$ cat src/rtl/m65c02_bus_wait_ctrl_if.sv
// Bus bundle between the M65C02A core/MMU side and the external bus wait-state responder.
// The master drives the mapped access; the slave returns strobes, data and Rdy.
interface m65c02_bus_wait_ctrl_if;
  logic [1:0]  IO_Op;
  logic [19:0] PA;
  logic [14:0] CE;
  logic        Int_WS;
  logic        Ext_WS;
  logic [7:0]  XDI;
  logic        Rdy;
  logic [19:0] XA;
  logic [14:0] nCE;
  logic        nOE;
  logic        nWE;
  logic [7:0]  DO;
  logic        Bus_Err;

  modport master (
    output IO_Op, PA, CE, Int_WS, Ext_WS, XDI,
    input  Rdy, XA, nCE, nOE, nWE, DO, Bus_Err
  );

  modport slave (
    input  IO_Op, PA, CE, Int_WS, Ext_WS, XDI,
    output Rdy, XA, nCE, nOE, nWE, DO, Bus_Err
  );
endinterface

$ cat src/rtl/m65c02_bus_wait_ctrl.sv
// External bus cycle responder: drives SRAM/ROM/IO strobes and the core Rdy, inserting
// internal wait states, honouring external stretch requests, and timing out stuck cycles.
module m65c02_bus_wait_ctrl #(
  parameter int pWS_Out = 2,
  parameter int pCnt_W  = 4,
  parameter int pTO     = 255,
  parameter int pTO_W   = 8
) (
  input  logic                  Clk,
  input  logic                  Rst,
  m65c02_bus_wait_ctrl_if.slave bus
);

  typedef enum logic {
    ST_IDLE = 1'b0,
    ST_WAIT = 1'b1
  } state_t;

  localparam logic [pCnt_W-1:0] WS_INIT = pCnt_W'(pWS_Out - 1);
  localparam logic [pTO_W-1:0]  TO_LAST = pTO_W'(pTO - 1);

  state_t             state, state_nxt;
  logic [pCnt_W-1:0]  cnt, cnt_nxt;
  logic [pTO_W-1:0]   to_cnt, to_nxt;

  logic op_active;
  logic ce_any;
  logic start;
  logic bus_act;
  logic cnt_done;
  logic to_last;

  assign op_active = (bus.IO_Op != 2'b00);
  assign ce_any    = |bus.CE;
  assign start     = Rst & op_active & ce_any & (bus.Int_WS | bus.Ext_WS) & (state == ST_IDLE);
  assign bus_act   = Rst & op_active & ce_any;
  assign cnt_done  = (cnt == '0);
  assign to_last   = (to_cnt == TO_LAST);

  always_ff @(posedge Clk) begin
    if (!Rst) begin
      state  <= ST_IDLE;
      cnt    <= '0;
      to_cnt <= '0;
    end else begin
      state  <= state_nxt;
      cnt    <= cnt_nxt;
      to_cnt <= to_nxt;
    end
  end

  // Internal wait count runs first; Ext_WS only matters once it has expired.
  always_comb begin
    state_nxt = state;
    cnt_nxt   = cnt;
    to_nxt    = to_cnt;
    case (state)
      ST_IDLE: begin
        if (start) begin
          state_nxt = ST_WAIT;
          cnt_nxt   = bus.Int_WS ? WS_INIT : '0;
          to_nxt    = '0;
        end
      end
      ST_WAIT: begin
        if (!cnt_done) begin
          cnt_nxt = cnt - 1'b1;
        end else if (!bus.Ext_WS || to_last) begin
          state_nxt = ST_IDLE;
        end else begin
          to_nxt = to_cnt + 1'b1;
        end
      end
      default: state_nxt = ST_IDLE;
    endcase
  end

  assign bus.Rdy = Rst & (((state == ST_IDLE) & ~start) |
                          ((state == ST_WAIT) & cnt_done & (~bus.Ext_WS | to_last)));

  // Error flag coincides with the forced-completion Rdy so the core sees both together.
  assign bus.Bus_Err = Rst & (state == ST_WAIT) & cnt_done & bus.Ext_WS & to_last;

  assign bus.XA  = bus_act ? bus.PA : '0;
  assign bus.nCE = ~(bus.CE & {15{bus_act}});
  assign bus.nOE = ~(bus_act & bus.IO_Op[1]);
  assign bus.nWE = ~(bus_act & (bus.IO_Op == 2'b01));
  assign bus.DO  = (bus_act & bus.IO_Op[1]) ? bus.XDI : '0;

endmodule
$ cat src/flat_wrapper.sv
// flat-port wrapper written by rule: the top's interface ports become plain ports
module m65c02_bus_wait_ctrl_flat 
#(
  parameter int pWS_Out = 2,
  parameter int pCnt_W  = 4,
  parameter int pTO     = 255,
  parameter int pTO_W   = 8
)
  (Clk, Rst, bus_IO_Op, bus_PA, bus_CE, bus_Int_WS, bus_Ext_WS, bus_XDI, bus_Rdy, bus_XA, bus_nCE, bus_nOE, bus_nWE, bus_DO, bus_Bus_Err);
  m65c02_bus_wait_ctrl_if bus_i ();
  input  logic Clk;
  input  logic Rst;
  input wire logic [$bits(bus_i.IO_Op)-1:0] bus_IO_Op;
  input wire logic [$bits(bus_i.PA)-1:0] bus_PA;
  input wire logic [$bits(bus_i.CE)-1:0] bus_CE;
  input wire logic [$bits(bus_i.Int_WS)-1:0] bus_Int_WS;
  input wire logic [$bits(bus_i.Ext_WS)-1:0] bus_Ext_WS;
  input wire logic [$bits(bus_i.XDI)-1:0] bus_XDI;
  output wire logic [$bits(bus_i.Rdy)-1:0] bus_Rdy;
  output wire logic [$bits(bus_i.XA)-1:0] bus_XA;
  output wire logic [$bits(bus_i.nCE)-1:0] bus_nCE;
  output wire logic [$bits(bus_i.nOE)-1:0] bus_nOE;
  output wire logic [$bits(bus_i.nWE)-1:0] bus_nWE;
  output wire logic [$bits(bus_i.DO)-1:0] bus_DO;
  output wire logic [$bits(bus_i.Bus_Err)-1:0] bus_Bus_Err;
  assign bus_i.IO_Op = bus_IO_Op;
  assign bus_i.PA = bus_PA;
  assign bus_i.CE = bus_CE;
  assign bus_i.Int_WS = bus_Int_WS;
  assign bus_i.Ext_WS = bus_Ext_WS;
  assign bus_i.XDI = bus_XDI;
  assign bus_Rdy = bus_i.Rdy;
  assign bus_XA = bus_i.XA;
  assign bus_nCE = bus_i.nCE;
  assign bus_nOE = bus_i.nOE;
  assign bus_nWE = bus_i.nWE;
  assign bus_DO = bus_i.DO;
  assign bus_Bus_Err = bus_i.Bus_Err;
  m65c02_bus_wait_ctrl #(.pWS_Out(pWS_Out), .pCnt_W(pCnt_W), .pTO(pTO), .pTO_W(pTO_W)) u_core (.Clk(Clk), .Rst(Rst), .bus(bus_i));
endmodule
$ cat config.mk
export PLATFORM = asap7
export DESIGN_NAME = m65c02_bus_wait_ctrl_flat
export DESIGN_NICKNAME = d
export VERILOG_FILES = /design/src/rtl/m65c02_bus_wait_ctrl_if.sv /design/src/rtl/m65c02_bus_wait_ctrl.sv /design/src/flat_wrapper.sv
export SDC_FILE = /design/constraint.sdc
export NUM_CORES = 1
export LEC_CHECK = 0
export BUFFER_PORTS_ARGS = -buffer_cell BUFx4_ASAP7_75t_R
export CORE_MARGIN = 1
export CORE_UTILIZATION = 44
export CORNER = BC
export CTS_CLUSTER_DIAMETER = 15
export CTS_CLUSTER_SIZE = 14
export DETAILED_ROUTE_END_ITERATION = 8
export PLACE_DENSITY = 0.83
export SYNTH_ARGS = -nofsm -noshare
export SYNTH_HDL_FRONTEND = slang
export SYNTH_SLANG_ARGS = --single-unit
$ cat constraint.sdc
# times in ps, capacitances in fF
create_clock -name Clk -period 210 [get_ports Clk]
set_input_delay 10.5 -clock Clk [delete_from_list [all_inputs] [get_ports Clk]]
set_output_delay 10.5 -clock Clk [all_outputs]
set_load 1 [all_outputs]
### Word-level counts from Yosys, hierarchy flattened

Index checks and enable logic that the tools add are counted.

| operators by class | value |
|---|---|
| reductions and logical operators | 7 |
| eq/ne operators | 6 |
| bitwise operators | 24 |
| muxes and demuxes | 14 |
| $add $sub $neg | 2 |

Operators by type and width:

| cell | number |
|---|---|
| 8-bit 2-to-1 mux | 4 |
| 20-bit 2-to-1 mux | 1 |
| 8-bit case mux with 2 select lines | 1 |
| 15-bit AND | 1 |
| 15-bit NOT | 1 |
| 15-bit OR reduction | 1 |
| 1-bit AND | 14 |
| 8-bit by 1-bit adder with 8-bit output (second input constant) | 1 |
| 8-bit == test (second input constant) | 1 |
| 4-bit 2-to-1 mux | 2 |
| 4-bit case mux with 2 select lines | 1 |
| 2-bit != test (second input constant) | 3 |
| 1-bit NOT | 5 |
| 4-bit logical NOT | 1 |
| 1-bit 2-to-1 mux | 4 |
| 4-bit by 1-bit subtractor with 4-bit output (second input constant) | 1 |
| 1-bit OR | 3 |
| 3-bit AND reduction | 1 |
| 2-bit by 1-bit == test with 1-bit output (second input constant) | 1 |
| 2-bit by 1-bit != test with 1-bit output (second input constant) | 1 |
| 1-bit case mux with 2 select lines | 1 |
| 2-bit AND reduction | 1 |
| 2-bit nonzero test | 1 |
| 1-bit logical NOT | 1 |
| 1-bit logical OR | 1 |

| word-level totals | value |
|---|---|
| output and inout port bits | 47 |
| input port bits | 49 |
| register bits after elaboration | 13 |

### Depth between registers and ports, before layout

Gate-level depths: netlist of the first run.

| logic depth | value |
|---|---|
| depth after elaboration | 9 |
| mapped depth | 7 |

### Worst setup path before layout of the first run

No wires, ideal clock.

| path | value |
|---|---|
| kind | reg2reg |
| start point | reg u_core.cnt[0] |
| end point | reg u_core.to_cnt[1] |
| stages on the path, launching flop included | 7 |
| buffers on the path | 1 |
| period minus slack after synthesis | 192.9 ps |
| data required time | 199.9 ps |
| slack | 17.1 ps |
| data arrival time | 182.8 ps |
| path through | DFFHQNx1 -> AND4x2 -> NAND2x2 -> OR3x1 -> BUFx6f -> AO32x1 -> OA211x2 |

| between the ends | value |
|---|---|
| longest elaborated chain between the ends | 3 |

RTL lines:

| element | RTL line | source |
|---|---|---|
| from (decl) | m65c02_bus_wait_ctrl.sv:23 | `logic [pCnt_W-1:0] cnt, cnt_nxt;` |
| from (signal assigned) | m65c02_bus_wait_ctrl.sv:47 | `cnt <= cnt_nxt;` |
| 4-bit logical NOT | m65c02_bus_wait_ctrl.sv:37 | `assign cnt_done = (cnt == '0);` |
| 2-bit != test (no line) | -- |  |
| 3-bit AND reduction (no line) | -- |  |
| to (signal assigned) | m65c02_bus_wait_ctrl.sv:48 | `to_cnt <= to_nxt;` |
| to (decl) | m65c02_bus_wait_ctrl.sv:24 | `logic [pTO_W-1:0] to_cnt, to_nxt;` |

Every way passes these cells.
A chain may end at the register's enable or synchronous reset.

### Worst setup path after layout of the first run

| path | value |
|---|---|
| start point | reg u_core.to_cnt[3] |
| end point | out bus_Rdy |

| between the ends | value |
|---|---|
| longest elaborated chain between the ends | 5 |

RTL lines:

| element | RTL line | source |
|---|---|---|
| 8-bit == test | m65c02_bus_wait_ctrl.sv:38 | `assign to_last = (to_cnt == TO_LAST);` |
| 1-bit OR | m65c02_bus_wait_ctrl.sv:79 | `((state == ST_WAIT) & cnt_done & (~bus.Ext_WS \| to_last)));` |
| 1-bit AND | m65c02_bus_wait_ctrl.sv:79 |  |
| 1-bit OR | m65c02_bus_wait_ctrl.sv:78 | `assign bus.Rdy = Rst & (((state == ST_IDLE) & ~start) \|` |
| 1-bit AND | m65c02_bus_wait_ctrl.sv:78 |  |
| to (decl) | flat_wrapper.sv:19 | `output wire logic [$bits(bus_i.Rdy)-1:0] bus_Rdy;` |

Every way passes these cells.

==> results of run 1 <==
==> per-stage QoR <==
| step | total power (uW) | hold WS (ps) | util [%] |
|---|---|---|---|
| after CTS | 284.1 | 3.913 | 74.43 |
| after global placement | 230.0 | 39.06 | 73.69 |
| final | 283.0 | 5.656 | 74.88 |
| after floorplan | 161.1 | 13.11 | - |
| after global routing | 290.8 | 4.320 | 74.88 |
| after detailed placement | 230.7 | 38.94 | 73.69 |
==> area by class of cell <==
type                       instances  area share (%)
timing repair buffer             110           37.87
tap                               46           4.566
clock buffer                       4          0.9926
inverter                          11           1.638
sequential                        13           12.90
multi-input combinational        122           42.03
==> power by group <==
part	internal, uW	switching, uW
clock network	25.3	31.0
logic	82.0	47.9
registers	95.4	1.39
total	203	80.3
==> per-layer routing <==
| metal | share of wire (%) | vias to the layer above | wire (um) | GRT usage (%) |
|---|---|---|---|---|
| M1 | - | 747 | - | - |
| M2 | 30 | 884 | 156 | 17.06 |
| M3 | 44 | 160 | 232 | 18.31 |
| M4 | 9.2 | 88 | 48 | 3.509 |
| M5 | 16 | 0 | 84 | 5.972 |
| M6 | 0 | 0 | 0 | 0 |
| M7 | 0 | - | 0 | 0 |
==> layout by cell type, fill, tap and decap left out, drive strengths merged <==
master and count:
BUF 114, AND2 28, NAND2 25, AND3 14, DFFHQN 13, INV 11
OA21 7, AND4 7, OR3 5, AO32 4, NOR2 4, OR2 4
OR4 3, OR5 3, AO21 3, OA211 3, OAI21 2, NOR3 2
AOI21 2, AND5 1, NAND3 1, AO221 1, OA31 1, AOI211 1
XOR2 1
==> cell families (layout without fill, tap and decap cells) <==
| logic type | after synthesis | after routing | synth area share (%) |
|---|---|---|---|
| and+or+nand+nor | 97 | 97 | 52.53 |
| AOI/OAI and AO/OA | 24 | 24 | 15.66 |
| buffers and inverters | 23 | 125 | 9.706 |
| DFF | 13 | 13 | 21.21 |
| xor gates and xnor gates | 1 | 1 | 0.8972 |
==> registers in the layout, indices dropped and copies added, names as in the netlist <==
name	cells
u_core.cnt	4
u_core.to_cnt	8
u_core.state	1
==> how the worst max path moves through the flow <==
stage	end	slack [ps]	startpoint
2_1_floorplan	u_core.to_cnt[1]	17	u_core.cnt[0]
3_3_place_gp	u_core.to_cnt[4]	18	u_core.cnt[2]
3_5_place_dp	u_core.to_cnt[1]	16	u_core.cnt[2]
4_1_cts	bus_Rdy	5	u_core.to_cnt[3]
5_1_grt	bus_Rdy	2	u_core.to_cnt[6]
6_report	bus_Rdy	6	u_core.to_cnt[3]
==> Yosys cell counts, types with 4 or more instances <==
| library cell | n | area (um^2) |
|---|---|---|
| OR3x1 | 4 | 0.3499 |
| OA21x2 | 7 | 0.7144 |
| INVx1 | 11 | 0.4811 |
| DFFHQNx1 | 13 | 3.791 |
| BUFx2 | 6 | 0.4374 |
| AND2x2 | 28 | 2.449 |
| AND3x1 | 14 | 1.225 |
| AO32x1 | 4 | 0.4666 |
| BUFx6f | 5 | 0.7290 |
| NAND2x1 | 24 | 2.100 |
| AND4x1 | 5 | 0.5103 |
==> worst max-delay path, cell delays in order (launching register included) <==
cell      delay (ps)
DFFHQNx1          45
NOR2x1            12
AND5x2            33
OR2x2             17
AO21x1            18
AND3x1            19
BUFx4             17
==> repair_timing <==
action | CTS | global route
setup buffers | 0 | 2
endpoints found under the setup margin | 0 | 1
resized for setup | 0 | 0
==> impl_metrics.csv, run 1 <==
group,metric,value,unit
status,status,"completed",
place,place_congestion,0.5436,
sta,setup_violations,0,
final_layout,area.sequential,3.791,um^2
worst_hold_path,holdPathEnd,"u_core.to_cnt[5]",
grt,grt_max_degree,32,
sta,drv_slew,0,
floorplanning,rows,23,
floorplanning,core-area,39.23,um^2
synthesis,syn_inst,158,
place,dp_slack,15.60,ps
synthesis,ys_types,32,
worst_setup_path,worstSetupEndpointType,"output pin",
worst_setup_path,cp_data_required_time,200,ps
final_layout,nets,310,
synthesis,ys_ff_latch,13,
sta,post-route-min-period,204.2,ps
worst_hold_path,hp-class,"in2reg",
synthesis,synth.net_count,207,
flow_run,maxCapViolCount,0,
sta,grt_setup_unrepaired,"no",
grt,grt_usage,9.124,%
floorplanning,io_pins,96,
grt,overflow,0,
worst_setup_path,start_kind,"flip-flop",
sta,tightestPinTransition,55.64,ps
route,drt-vias-per-instance,6.141,
sta,setup_ws,5.822,ps
final_layout,area_growth,64.36,%
synthesis,synth_area,17.88,um^2
worst_hold_path,worstHoldStart,"Rst",
sta,fmax,4898,MHz
power,p_leak,0.02224,uW
route,drc_errors,0,
clock_network,h-tree-depth,1,
synthesis,ys_warn_count,1,
clock_network,numCtsBuffers,3,
floorplanning,fp.dieH,8.373,um
clock_network,clk_path_buf_depth,2,
worst_setup_path,worstReg2RegStart,"u_core.cnt[2]",
final_layout,final_area,29.38,um^2
route,drt_wl_total,522,um
sta,max-slew-margin-rel,82.61,%
sta,fin_setup_tns,0,ps
clock_network,hold_buffers,0,
clock_network,cts.sinks,13,
worst_setup_path,r2r_slack,19,ps
worst_setup_path,reg2reg_to,"u_core.to_cnt[4]",
sta,fin_worst_skew,2.054,ps
clock_network,insertion_delay,31,ps
sta,hold_viol,0,
sta,post-route-period-util,97.23,%
route,via_count,1879,
synthesis,avgSynthCellArea,0.1131,um^2
final_layout,multi_input_area,12.35,um^2
grt,first_global_vias,1810,
worst_setup_path,worst-path-max-fanout,5,
final_layout,antenna_cells,0,
place,portBuffers,95,
grt,grt_pass1_wl,800,um
worst_setup_path,crit_type,"reg2out",
final_layout,drive_gt1_share,63.08,%
worst_setup_path,critical_path_arrival,194,ps
route,ant_nets,0,
route,routedWlPerCell,1.706,um
clock_network,tritoncts,"done",
synthesis,ys_seq_area_share,21.21,%
floorplanning,dieArea,70.11,um^2
place,placed_cells,300,
synthesis,ys.flop_type,"DFFHQNx1",
clock_network,clk_pin_slew_worst_paths,18,ps
route,drtIter0Drc,61,
clock_network,clockRootBuffer,"BUFx2",
place,placedInstanceArea,28.91,um^2
final_layout,n_fill_cell,230,
power,vdd.ir_drop.worst,0.002638,V
route,drt_first_pass_iters,2,
synthesis,synthArstFlopShare,0,%
worst_hold_path,holdPathStages,2,
power,cellPowerDensity,9633,nW/um^2
worst_setup_path,rr_worst_depth,5,
floorplanning,start_util,45.56,%
final_layout,instances_no_fill,306,
place,dpl.hpwl,444.7,um
floorplanning,die_width,8.373,um
Note: power is estimated with default switching activity, not from simulation.
==> run 2: changes to the inputs <==
--- a/config.mk
+++ b/config.mk
@@ -9,6 +9,7 @@
 export CORE_MARGIN = 1
 export CORE_UTILIZATION = 44
 export CORNER = BC
+export CTS_BUF_LIST = BUFx4_ASAP7_75t_R BUFx8_ASAP7_75t_R BUFx16f_ASAP7_75t_R
 export CTS_CLUSTER_DIAMETER = 15
 export CTS_CLUSTER_SIZE = 14
 export DETAILED_ROUTE_END_ITERATION = 8
==> impl_metrics.csv, run 2 (synthesized netlist as in run 1, its figures left out) <==
group,metric,value,unit
clock_network,cts.sinks,13,
worst_setup_path,path_buf_inv,1,
floorplanning,core-area,39.23,um^2
floorplanning,start_util,45.56,%
final_layout,max_flop_register,"u_core.to_cnt",
clock_network,clockRootBuffer,"BUFx4",
worst_setup_path,worst_path_max_delay_cell,"DFFHQNx1",
clock_network,clk_path_buf_depth,2,
floorplanning,rows,23,
grt,grt_usage,9.230,%
final_layout,antenna_cells,0,
route,drc_errors,0,
worst_setup_path,slowest_delay,45,ps
final_layout,instances_no_fill,308,
final_layout,area_growth,65.91,%
final_layout,final_area,29.66,um^2
worst_setup_path,start_kind,"flip-flop",
sta,post-route-period-util,98.16,%
route,ant_nets,0,
worst_setup_path,path_cells,"NOR2x2 > AND5x2 > OR2x2 > AO21x1 > AND3x1 > BUFx4",
worst_setup_path,path_delay_family,"simple AND/OR/NAND/NOR gates",
final_layout,layout_commonest_cell,"BUFx4",
route,drtIter0Drc,81,
floorplanning,die_width,8.373,um
route,drt-vias-per-instance,5.964,
flow_run,maxCapViolCount,0,
grt,grt_max_degree,32,
floorplanning,fp.dieH,8.373,um
sta,setup_violations,0,
worst_setup_path,cp_data_required_time,200,ps
final_layout,top_regs,"u_core.to_cnt (8), u_core.cnt (4), u_core.state (1)",
sta,max-slew-margin-rel,82.54,%
grt,first_global_vias,1816,
power,vdd.ir_drop.worst,0.003584,V
place,placedInstanceArea,28.91,um^2
final_layout,drive_gt1_share,63.36,%
worst_setup_path,crit_type,"reg2out",
route,routedWlPerCell,1.695,um
worst_hold_path,hp-class,"in2reg",
clock_network,insertion_delay,37,ps
power,cellPowerDensity,10270,nW/um^2
grt,overflow,0,
power,finalPower,304.7,uW
status,status,"completed",
clock_network,clk_pin_slew_worst_paths,13,ps
route,drt_wl_total,522,um
clock_network,tritoncts,"done",
worst_setup_path,worst-path-max-fanout,5,
final_layout,nets,312,
clock_network,numCtsBuffers,3,
route,drt_first_pass_iters,4,
final_layout,n_fill_cell,226,
route,via_count,1837,
sta,drv_slew,0,
final_layout,layout_common_cells,"BUFx4 (99), AND2x2 (28), NAND2x1 (24)",
floorplanning,io_pins,96,
place,place_congestion,0.5436,
sta,hold_viol,0,
place,placed_cells,300,
power,p_leak,0.02255,uW
grt,grt_pass1_wl,805,um
floorplanning,dieArea,70.11,um^2
clock_network,h-tree-depth,1,
final_layout,largest_reg_flops,8,
sta,fin_worst_skew,1.337,ps
sta,post-route-min-period,206.1,ps
sta,fmax,4851,MHz
worst_setup_path,worstSetupEndpointType,"output pin",
final_layout,fin_util,75.59,%
worst_setup_path,critical_path_arrival,196,ps
place,portBuffers,95,
place,dpl.hpwl,444.7,um
sta,tightestPinTransition,55.86,ps
sta,fin_setup_tns,0,ps
## run 2: cell count changes in the layout (fill, tap and decap cells not counted)
cell and delta:
BUFx3 +1, BUFx4 +4, BUFx2 -3
## run 2: worst min-delay path, cell delays in order
cell and delay [ps]:
BUFx2 10, BUFx4 24, AND4x1 14
## run 2: layer usage
layer,GRT usage [%],wire (um),part of all wire [%],vias to the layer above
M1,-,-,-,751
M2,17.06,155,30,853
M3,18.50,234,45,143
M4,3.872,48,9.2,90
M5,5.972,84,16,0
M6,0,0,0,0
M7,0,0,0,-
## run 2: what timing repair did
action | CTS | global route
resized for setup | 0 | 0
endpoints found under the setup margin | 0 | 1
hold endpoints to repair | 2 | 0
hold buffers | 1 | 0
setup buffers | 0 | 3
## run 2: final cells by class
type	instances	area, um^2	share of cell area, %
Multi-Input combinational cell	122	12.35	41.64
Sequential cell	13	3.791	12.78
Clock buffer	4	0.4082	1.377
Timing Repair Buffer	112	11.28	38.05
Tap cell	46	1.341	4.523
Inverter	11	0.4811	1.622
## run 2: power by group
group	leakage (uW)	internal (uW)	switching, uW	total (uW)
Clock	0.000304	45.3	31.3	76.6
Combinational	0.0201	82.7	48.1	131
Sequential	0.00214	95.9	1.37	97.2
Total	0.0226	224	80.8	305
## run 2: through the flow
step / worst slack (ps) / hold WS, ps
6_report: 3.861 / 11.70
3_3_place_gp: 17.94 / 39.06
3_5_place_dp: 15.60 / 38.94
2_1_floorplan: 17.06 / 13.11
5_1_grt: -0.3873 / 12.45
4_1_cts: 0.2568 / 11.15
## run 2: path summary, 6_finish.rpt
kind / from / to / slack (ps) / cells past startpoint
max: u_core.to_cnt[6] / bus_Rdy / 4 / 6
max reg2reg: u_core.cnt[2] / u_core.to_cnt[1] / 20 / 5
min reg2reg: u_core.cnt[3] / u_core.cnt[3] / 45 / 2
min: Rst / u_core.to_cnt[5] / 12 / 3
==> run 3: changes to the inputs <==
--- a/config.mk
+++ b/config.mk
@@ -5,6 +5,7 @@
 export SDC_FILE = /design/constraint.sdc
 export NUM_CORES = 1
 export LEC_CHECK = 0
+export ABC_CLOCK_PERIOD_IN_PS = 210
 export BUFFER_PORTS_ARGS = -buffer_cell BUFx4_ASAP7_75t_R
 export CORE_MARGIN = 1
 export CORE_UTILIZATION = 44
@@ -14,6 +15,7 @@
 export CTS_CLUSTER_SIZE = 14
 export DETAILED_ROUTE_END_ITERATION = 8
 export PLACE_DENSITY = 0.83
+export RECOVER_POWER = 100
 export SYNTH_ARGS = -nofsm -noshare
 export SYNTH_HDL_FRONTEND = slang
 export SYNTH_SLANG_ARGS = --single-unit
==> impl_metrics.csv, run 3 (synthesized netlist as in run 1, its figures left out) <==
group,metric,value,unit
worst_setup_path,worstSetupEndpointType,"output pin",
worst_setup_path,slowest_delay,45,ps
sta,drv_slew,0,
final_layout,layout_common_cells,"BUFx4 (98), AND2x2 (28), NAND2x1 (25)",
route,via_count,1849,
grt,grt_pass1_wl,805,um
clock_network,clk_pin_slew_worst_paths,13,ps
floorplanning,io_pins,96,
floorplanning,die_width,8.373,um
worst_hold_path,holdPathEnd,"u_core.to_cnt[5]",
clock_network,post_cts_resized,0,
clock_network,h-tree-depth,1,
clock_network,numCtsBuffers,3,
floorplanning,dieArea,70.11,um^2
final_layout,layout_commonest_cell,"BUFx4",
worst_setup_path,critical_path_arrival,196,ps
floorplanning,core-area,39.23,um^2
sta,post-route-period-util,98.51,%
place,portBuffers,95,
route,ant_nets,0,
worst_setup_path,r2r_slack,16,ps
worst_hold_path,worstHoldStart,"Rst",
worst_setup_path,reg2reg_to,"u_core.to_cnt[4]",
flow_run,maxCapViolCount,0,
final_layout,fin_util,75.07,%
sta,tightestPinTransition,57.80,ps
floorplanning,start_util,45.56,%
final_layout,largest_reg_flops,8,
route,routedWlPerCell,1.705,um
clock_network,insertion_delay,37,ps
grt,first_global_vias,1816,
final_layout,area_growth,64.76,%
status,status,"completed",
place,place_congestion,0.5436,
sta,fmax,4834,MHz
route,drtIter0Drc,82,
power,finalPower,302.4,uW
final_layout,nets,312,
sta,post-route-min-period,206.9,ps
clock_network,cts.sinks,13,
worst_setup_path,crit_type,"reg2out",
final_layout,antenna_cells,0,
final_layout,max_flop_register,"u_core.to_cnt",
sta,setup_violations,0,
grt,grt_max_degree,32,
route,drt_first_pass_iters,2,
worst_setup_path,rr_worst_depth,5,
final_layout,n_fill_cell,231,
grt,overflow,0,
worst_setup_path,cp_data_required_time,200,ps
worst_hold_path,holdPathStages,3,
grt,grt_usage,9.230,%
worst_setup_path,worstReg2RegStart,"u_core.cnt[2]",
clock_network,tritoncts,"done",
power,cellPowerDensity,10270,nW/um^2
power,vdd.ir_drop.worst,0.003540,V
power,p_leak,0.02224,uW
clock_network,clk_path_buf_depth,2,
place,dpl.hpwl,444.7,um
floorplanning,fp.dieH,8.373,um
route,drc_errors,0,
worst_hold_path,hp-class,"in2reg",
route,drt-vias-per-instance,6.003,
route,wl_m4,51,um
route,drt_wl_total,525,um
clock_network,clockRootBuffer,"BUFx4",
route,wl_m2,155,um
worst_setup_path,path_cells,"NOR2x2 > AND5x2 > OR2x2 > AO21x1 > AND3x1 > BUFx4",
final_layout,top_regs,"u_core.to_cnt (8), u_core.cnt (4), u_core.state (1)",
final_layout,drive_gt1_share,62.98,%
worst_setup_path,worst-path-max-fanout,5,
sta,hold_viol,0,
worst_setup_path,worst_path_max_delay_cell,"DFFHQNx1",
route,dr_wl_m3,234,um
worst_setup_path,start_kind,"flip-flop",
floorplanning,rows,23,
sta,fin_worst_skew,1.447,ps
sta,max-slew-margin-rel,81.94,%
-- run 3: cell types whose count changed in the layout (fill, tap and decap cells not counted) --
| cell | before | now |
|---|---|---|
| BUFx6f | 2 | 1 |
| BUFx4 | 99 | 98 |
| BUFx2 | 1 | 6 |
| BUFx3 | 14 | 11 |
| NAND2x1 | 24 | 25 |
| NAND2x2 | 1 | 0 |
-- run 3: worst max path at each step --
stage                           startpoint          endpoint  slack [ps]  cells past startpoint
final                     u_core.to_cnt[6]           bus_Rdy           3                      6
after global routing      u_core.to_cnt[6]           bus_Rdy        -0.5                      6
after CTS                 u_core.to_cnt[3]           bus_Rdy         0.3                      6
after detailed placement     u_core.cnt[2]  u_core.to_cnt[1]          16                      5
after global placement       u_core.cnt[2]  u_core.to_cnt[4]          18                      5
after floorplan              u_core.cnt[0]  u_core.to_cnt[1]          17                      6
-- run 3: cell type report --
class | instances | area [um^2] | share of cell area (%)
Inverter | 11 | 0.4811 | 1.634
Timing Repair Buffer | 112 | 11.14 | 37.82
Clock buffer | 4 | 0.4082 | 1.386
Sequential cell | 13 | 3.791 | 12.87
Multi-Input combinational cell | 122 | 12.29 | 41.73
Tap cell | 46 | 1.341 | 4.554
-- run 3: what timing repair did --
item | 4_1_cts | 5_1_grt
setup buffers | 0 | 3
hold buffers | 1 | 0
hold endpoints to repair | 2 | 0
setup endpoints to repair | 0 | 1
-- run 3: through the flow --
stage	hold WS (ps)	std cells	setup TNS, ps	instance area (um^2)	setup WS (ps)
after floorplan	13.11	158	0	17.88	17.06
after global placement	39.06	300	0	28.91	17.94
after detailed placement	38.94	300	0	28.91	15.60
after CTS	11.15	305	0	29.39	0.2568
after global routing	14.54	308	-0.4830	29.45	-0.4830
final	13.98	308	0	29.45	3.127
-- run 3: critical path, delay by kind of cell (launching register included) --
kind / cells / cell delay (ps)
flip-flops: 1 / 45
buffers and inverters: 1 / 18
AO/OA/AOI/OAI: 1 / 16
AND/OR/NAND/NOR: 4 / 80
-- run 3: power breakdown --
part           switching, uW  internal [uW]  total [uW]
Clock                   31.3           45.3        76.6
Sequential              1.36           95.9        97.2
Combinational           47.7           80.9         129
-- run 3: routing by layer --
metal	up-vias	track usage [%]	part of all wire [%]
M1	751	-	-
M2	850	17.06	30
M3	160	18.50	45
M4	88	3.872	9.7
M5	0	5.972	16
M6	0	0	0
M7	-	0	0
